$ cat config.mk
export PLATFORM = asap7
export DESIGN_NAME = mcdt_arbiter
export DESIGN_NICKNAME = d
export VERILOG_FILES = /design/src/rtl/mcdt_arbiter.sv
export SDC_FILE = /design/constraint.sdc
export NUM_CORES = 1
export LEC_CHECK = 0
export ABC_AREA = 1
export BUFFER_PORTS_ARGS = -buffer_cell BUFx2_ASAP7_75t_R
export CORE_MARGIN = 3
export CORE_UTILIZATION = 54
export CORNER = BC
export CTS_CLUSTER_SIZE = 12
export DETAILED_ROUTE_END_ITERATION = 10
export GPL_ROUTABILITY_DRIVEN = 0
export PLACE_DENSITY = 0.95
export SYNTH_ARGS = -nofsm -noshare
export SYNTH_HDL_FRONTEND = slang
export SYNTH_SLANG_ARGS = --single-unit
$ cat constraint.sdc
# times in ps, capacitances in fF
create_clock -name clk_i -period 320 [get_ports clk_i]
set_input_delay 48 -clock clk_i [delete_from_list [all_inputs] [get_ports clk_i]]
set_output_delay 48 -clock clk_i [all_outputs]
set_load 5 [all_outputs]
$ cat src/rtl/mcdt_arbiter.sv
// Output arbiter for the mcdt block: grants one requesting channel at a time
// (round-robin or fixed priority), holds it for a burst, and registers the output.
module mcdt_arbiter #(
   parameter  int NCH = 3,
   parameter  int DW  = 32,
   parameter  int BLW = 4,
   localparam int IDW = (NCH > 1) ? $clog2(NCH) : 1
) (
   input  logic              clk_i,
   input  logic              rst_i,
   input  logic [NCH-1:0]    req_i,
   input  logic [NCH*DW-1:0] data_i,
   output logic [NCH-1:0]    ack_o,
   input  logic [NCH-1:0]    en_i,
   input  logic              mode_i,
   input  logic [BLW-1:0]    burst_len_i,
   input  logic              out_rdy_i,
   output logic [DW-1:0]     mcdt_data_o,
   output logic              mcdt_val_o,
   output logic [IDW-1:0]    mcdt_id_o
);

   typedef enum logic {IDLE, BURST} state_t;

   state_t           r_state;
   state_t           w_nextState;
   logic [IDW-1:0]   r_grant;
   logic [IDW-1:0]   r_rrPtr;
   logic [BLW-1:0]   r_blen;
   logic [BLW-1:0]   r_beatCnt;

   logic [NCH-1:0]   w_elig;
   logic             w_loadOk;
   logic [IDW-1:0]   w_winLo;
   logic [IDW-1:0]   w_winHi;
   logic             w_foundHi;
   logic [IDW-1:0]   w_winner;
   logic             w_grantElig;
   logic [DW-1:0]    w_grantData;
   logic             w_ack;
   logic             w_lastBeat;
   logic             w_exit;

   assign w_elig     = req_i & en_i;
   assign w_loadOk   = !mcdt_val_o || out_rdy_i;
   assign w_lastBeat = (r_beatCnt == (r_blen - BLW'(1)));
   assign w_ack      = (r_state == BURST) && w_grantElig && w_loadOk && !rst_i;
   assign w_exit     = (r_state == BURST) && (!w_grantElig || (w_ack && w_lastBeat));

   // Round-robin takes the lowest eligible index above rr_ptr, else wraps to the lowest overall
   always_comb begin
      w_winLo   = '0;
      w_winHi   = '0;
      w_foundHi = 1'b0;
      for (int i = NCH - 1; i >= 0; i--) begin
         if (w_elig[i]) begin
            w_winLo = IDW'(i);
            if (IDW'(i) > r_rrPtr) begin
               w_winHi   = IDW'(i);
               w_foundHi = 1'b1;
            end
         end
      end
      w_winner = (mode_i || !w_foundHi) ? w_winLo : w_winHi;
   end

   always_comb begin
      w_grantElig = 1'b0;
      w_grantData = '0;
      for (int i = 0; i < NCH; i++) begin
         if (r_grant == IDW'(i)) begin
            w_grantElig = w_elig[i];
            w_grantData = data_i[i*DW +: DW];
         end
      end
   end

   always_ff @(posedge clk_i) begin
      if (rst_i) begin
         r_state <= IDLE;
      end else begin
         r_state <= w_nextState;
      end
   end

   always_comb begin
      w_nextState = r_state;
      case (r_state)
         IDLE:    if (w_elig != '0) w_nextState = BURST;
         BURST:   if (w_exit) w_nextState = IDLE;
         default: w_nextState = IDLE;
      endcase
   end

   always_comb begin
      ack_o = '0;
      for (int i = 0; i < NCH; i++) begin
         if (w_ack && (r_grant == IDW'(i))) ack_o[i] = 1'b1;
      end
   end

   // Burst bookkeeping and the output register; data/id hold whenever no new beat lands
   always_ff @(posedge clk_i) begin
      if (rst_i) begin
         r_grant     <= '0;
         r_blen      <= BLW'(1);
         r_beatCnt   <= '0;
         r_rrPtr     <= IDW'(NCH - 1);
         mcdt_data_o <= '0;
         mcdt_val_o  <= 1'b0;
         mcdt_id_o   <= '0;
      end else begin
         if ((r_state == IDLE) && (w_elig != '0)) begin
            r_grant   <= w_winner;
            r_blen    <= (burst_len_i == '0) ? BLW'(1) : burst_len_i;
            r_beatCnt <= '0;
         end
         if (w_ack) begin
            r_beatCnt <= r_beatCnt + BLW'(1);
         end
         if (w_exit) begin
            r_rrPtr <= r_grant;
         end
         if (w_ack) begin
            mcdt_data_o <= w_grantData;
            mcdt_id_o   <= r_grant;
            mcdt_val_o  <= 1'b1;
         end else if (out_rdy_i) begin
            mcdt_val_o  <= 1'b0;
         end
      end
   end

endmodule
==> results of run 1 <==
state kept, by name, indices dropped and copies added (netlist names):
signal / cells
r_rrPtr: 2
mcdt_data_o: 32
r_grant: 2
r_state: 1
r_blen: 4
r_beatCnt: 4
mcdt_val_o: 1
mcdt_id_o: 2
final timing paths:
check                       to  slack [ps]  cells after the start
hold reg to reg   r_beatCnt[2]          52                      1
setup / recovery      ack_o[2]          29                      8
hold / removal      mcdt_val_o          16                      2
setup reg to reg    r_rrPtr[0]          55                     12
cell families after synthesis:
group,share of synthesized area
AND/OR/NAND/NOR,0.198
XOR/XNOR,0.0179
flip-flops,0.313
AO/OA/AOI/OAI,0.328
buffers and inverters,0.143
layout make-up:
type                       instances  area (um2)  share of cell area
multi-input combinational        225        24.3               0.437
sequential                        48        14.0               0.251
timing repair buffer             158        11.9               0.213
inverter                          62        2.78              0.0500
tap                               64        1.87              0.0335
clock inverter                     3       0.467             0.00838
clock buffer                       5       0.365             0.00655
metrics by stage:
stage                     total power (uW)  instance area, um2  cells  worst slack [ps]  hold WS [ps]
after floorplan                        424                44.8    364              91.7          44.6
after global placement                 458                54.4    552              46.4          48.8
after detailed placement               461                54.4    552              39.9          48.8
after CTS                              565                55.7    565              30.5          15.1
after global routing                   579                55.7    565              19.8          13.8
final                                  564                55.7    565              28.9          15.7
cell usage in the layout, fill, tap and decap left out, drive strengths merged:
master	count
XOR2	2
NAND3	4
AOI21	8
AND2	3
OAI21	5
XNOR2	3
OR4	2
CKINVDC	1
OA21	71
BUF	163
OR3	1
AO221	31
INV	64
AO21	7
NAND2	29
DFFHQN	48
OA211	4
AOI221	1
AO22	1
AND3	36
NOR2	16
OR2	1
per-layer routing:
metal | vias up | routed length (um) | global-route usage
M1 | 1514 | - | -
M5 | 0 | 231 | 0.0657
M7 | - | 0 | 0
M6 | 0 | 0 | 0
M4 | 113 | 191 | 0.0367
M2 | 1921 | 403 | 0.124
M3 | 338 | 539 | 0.116
report_power, final:
group | internal [uW] | switching [uW] | leakage [uW]
Combinational | 99.0 | 100 | 0.0279
Sequential | 243 | 11.6 | 0.00782
Clock | 28.7 | 81.6 | 0.000409
timing repair:
| action | 4_1_cts | 5_1_grt |
|---|---|---|
| setup buffers | 5 | 0 |
| hold buffers | 0 | 0 |
| setup endpoints to repair | 3 | 0 |
==> flow_metrics.tcl, run 1 <==
set metrics [dict create \
    firstDrtPassIters 4 \
    slew-limit-headroom 0.619 \
    setup_viol 0 \
    peakVddDrop_mv 3.03 \
    die_x_um 15.1 \
    synth_commonest_cells "OA21x2 (71), INVx1 (60), DFFHQNx1 (48)" \
    required_ps 272 \
    yosysMostFrequentCell "OA21x2" \
    cts-htree-levels 2 \
    max-cap-violations 0 \
    tritoncts "done" \
    core_um2 78.4 \
    hpwl_um 1130 \
    portBuffers 147 \
    path_cells "NAND2x2 > NOR2x1 > INVx2 > NAND2x2 > OAI21x1 > BUFx6f > NOR2x2 > BUFx2" \
    min_from "rst_i" \
    postLayoutCoreUtil 0.710 \
    ant_nets 0 \
    rows 32 \
    yosysWarnings 1 \
    skew_ps 4.62 \
    max_stage_delay_ps 75 \
    num-fill-cells 399 \
    outcome "finished clean" \
    clkSinkCount 48 \
    start_util 0.571 \
    synth_cells 364 \
    crit_top_cell "NAND2x2" \
    cts_buffer_depth 2 \
    synth_ff_type "DFFHQNx1" \
    r2r_start "r_grant[0]" \
    crit_fanout 12 \
    critPathLaunch "r_grant[0]" \
    cp_slowest_cell "DFFHQNx1" \
    hold_path_class "input pin to flop" \
    synth_area_leaders "DFFHQNx1 (31%), OA21x2 (16%), AO221x1 (10%)" \
    vias_per_cell 6.88 \
    syn_avg_cell_area_um2 0.123 \
    clkTransAtPathRegs_ps 35 \
    layout-drive-gt1-share 0.521 \
    grt_pass1_wl_um 1970 \
    grt-ovfl-total 0 \
    tightest_slew_ps 122 \
    ioPinCount 148 \
    max_freq_ghz 3.43 \
    synth_cell_types 31 \
    async_reset_ff_frac 0 \
    final.period_utilization 0.910 \
    die_h_um 15.1 \
    routed_wl_um 1370 \
    grt_usage 0.0686 \
    die_area_um2 228 \
    grt_pass1_vias 3663 \
    vias 3886 \
    wl_per_cell_um 2.42 \
    cts_resized 0 \
    synth_top_cell_by_area "DFFHQNx1" \
    syn_nets 474 \
    leakage_uw 0.0362 \
    fin_nets 610 \
    drt_iter0_markers 104 \
    worstSetupPathType "flop to output pin" \
    power.density_nw_per_um2 10100 \
    yosysSeqAreaShare 0.313 \
    cts-root-buf "BUFx2" \
    clk_latency_ps 43 \
    worst-path-buf-inv 3 \
    min_period_ps 291 \
    end_kind "output pin" \
    drv_slew 0 \
    synth_area_um2 44.8 \
    final.setup.tns_ps 0 \
    crit_family "flip-flops" \
    grt_max_degree 43 \
    crit_path_start_kind "flop" \
    area_growth_syn_to_layout_pct 24.4 \
    ys_seq_elements 48 \
    hold_viol 0 \
    drc 0 \
    cts_buffers 5 \
    diodes 0 \
    rsz0062_at_grt "false" \
    arrival_ps 243 \
    synth_top_area_frac 0.313 \
]
(Power assumes the default switching activity.)
==> run 2: changes to the inputs <==
Settings changed: PLACE_DENSITY 0.95 to 0.88.
==> run 2 against run 1 <==
Effect of this change: combinational power about the same; via count grew 1.3%; sequential power hardly changed; utilization grew 0.54 points; critical endpoint is now ack_o[1]; largest cell class unchanged.
==> flow_metrics.tcl, run 2 (same netlist as run 1, synthesis figures left out) <==
set metrics [dict create \
    cts_setup_buffers 0 \
    stdcell_area_um2 56.1 \
    vias_per_cell 6.95 \
    clkTransAtPathRegs_ps 35 \
    crit_path_start_kind "flop" \
    ant_nets 0 \
    drt_iter0_markers 70 \
    grt_pass1_wl_um 2020 \
    final_common_cell "BUFx2" \
    holdBufCountCts 0 \
    diodes 0 \
    required_ps 272 \
    clk_latency_ps 43 \
    rows 32 \
    top_regs "mcdt_data_o: 32 flops, r_beatCnt: 4 flops, r_blen: 4 flops" \
    clkSinkCount 48 \
    cts_buffers 5 \
    die_area_um2 228 \
    portBuffers 147 \
    firstDrtPassIters 4 \
    max-cap-violations 0 \
    routed_wl_um 1390 \
    cts_buffer_depth 2 \
    wl_m2_um 387 \
    tightest_slew_ps 123 \
    start_util 0.571 \
    m4WireLength_um 225 \
    grt_usage 0.0703 \
    hold_viol 0 \
    cts-htree-levels 2 \
    die_x_um 15.1 \
    tritoncts "done" \
    route.m3.wl_um 545 \
    holdWs_ps 16.2 \
    grt_max_degree 43 \
    slew-limit-headroom 0.616 \
    min_period_ps 286 \
    leakage_uw 0.0366 \
    layout-drive-gt1-share 0.522 \
    setup_ws_ps 34.2 \
    placed_area_um2 54.6 \
    arrival_ps 238 \
    end_kind "output pin" \
    crit_fanout 16 \
    max_freq_ghz 3.50 \
    vias 3935 \
    grt_pass1_vias 3775 \
    mostFrequentLayoutCells "BUFx2 (152), OA21x2 (71), INVx1 (60)" \
    wl_per_cell_um 2.45 \
    area_growth_syn_to_layout_pct 25.3 \
    setup_viol 0 \
    skew_ps 4.22 \
    hold_path_class "input pin to flop" \
    largest_reg_flops 32 \
    worstSetupPathType "flop to output pin" \
    largest_register "mcdt_data_o" \
    post-place-ws_ps 53.1 \
    core_um2 78.4 \
    grt-ovfl-total 0 \
    hpwl_um 1150 \
    outcome "finished clean" \
    final.period_utilization 0.893 \
    cts_resized 0 \
    peakVddDrop_mv 3.94 \
    ioPinCount 148 \
    fin_nets 611 \
    final.setup.tns_ps 0 \
    cts-root-buf "BUFx2" \
    drc 0 \
    drv_slew 0 \
    rsz0062_at_grt "false" \
    die_h_um 15.1 \
    power.density_nw_per_um2 11500 \
]
## run 2: final timing paths
path                     end  cells after the start        from  slack, ps
setup / recovery    ack_o[1]                      7  r_grant[0]         34
hold / removal    mcdt_val_o                      2       rst_i         16
setup reg to reg  r_rrPtr[0]                     11  r_grant[0]         51
hold reg to reg   mcdt_val_o                      2  mcdt_val_o         53
## run 2: per-stage QoR
| step | instances | total power, uW | util |
|---|---|---|---|
| after global placement | 556 | 459 | 0.696 |
| after floorplan | 364 | 424 | - |
| after global routing | 566 | 662 | 0.716 |
| final | 566 | 644 | 0.716 |
| after detailed placement | 556 | 461 | 0.696 |
| after CTS | 564 | 646 | 0.714 |
## run 2: critical path: stages (launching register included)
cell and delay, ps:
DFFHQNx1 60, BUFx3 32, NOR2x2 16, NAND2x2 13, NAND2x2 9, OAI21x1 27
NOR2x2 12, BUFx2 21
## run 2: area by class of cell
type                    instances  area (um2)
repair buffers                159        11.8
flip-flops and latches         48        14.0
clock inverters                 1       0.102
fillers                       447        22.3
inverters                      62        2.78
well taps                      64        1.87
clock buffers                   7        1.24
multi-input cells             225        24.3
## run 2: layer usage
metal / vias up / part of all wire / GRT usage
M1: 1516 / - / -
M2: 1963 / 0.28 / 0.120
M3: 331 / 0.39 / 0.117
M4: 125 / 0.16 / 0.0464
M5: 0 / 0.17 / 0.0687
M6: 0 / 0 / 0
M7: - / 0 / 0
## run 2: where the power goes
group	internal [uW]	leakage (uW)	switching, uW	total [uW]
Combinational	99.3	0.0276	101	201
Clock	108	0.00121	82.7	191
Sequential	243	0.00782	10.2	253
Total	450	0.0366	194	644
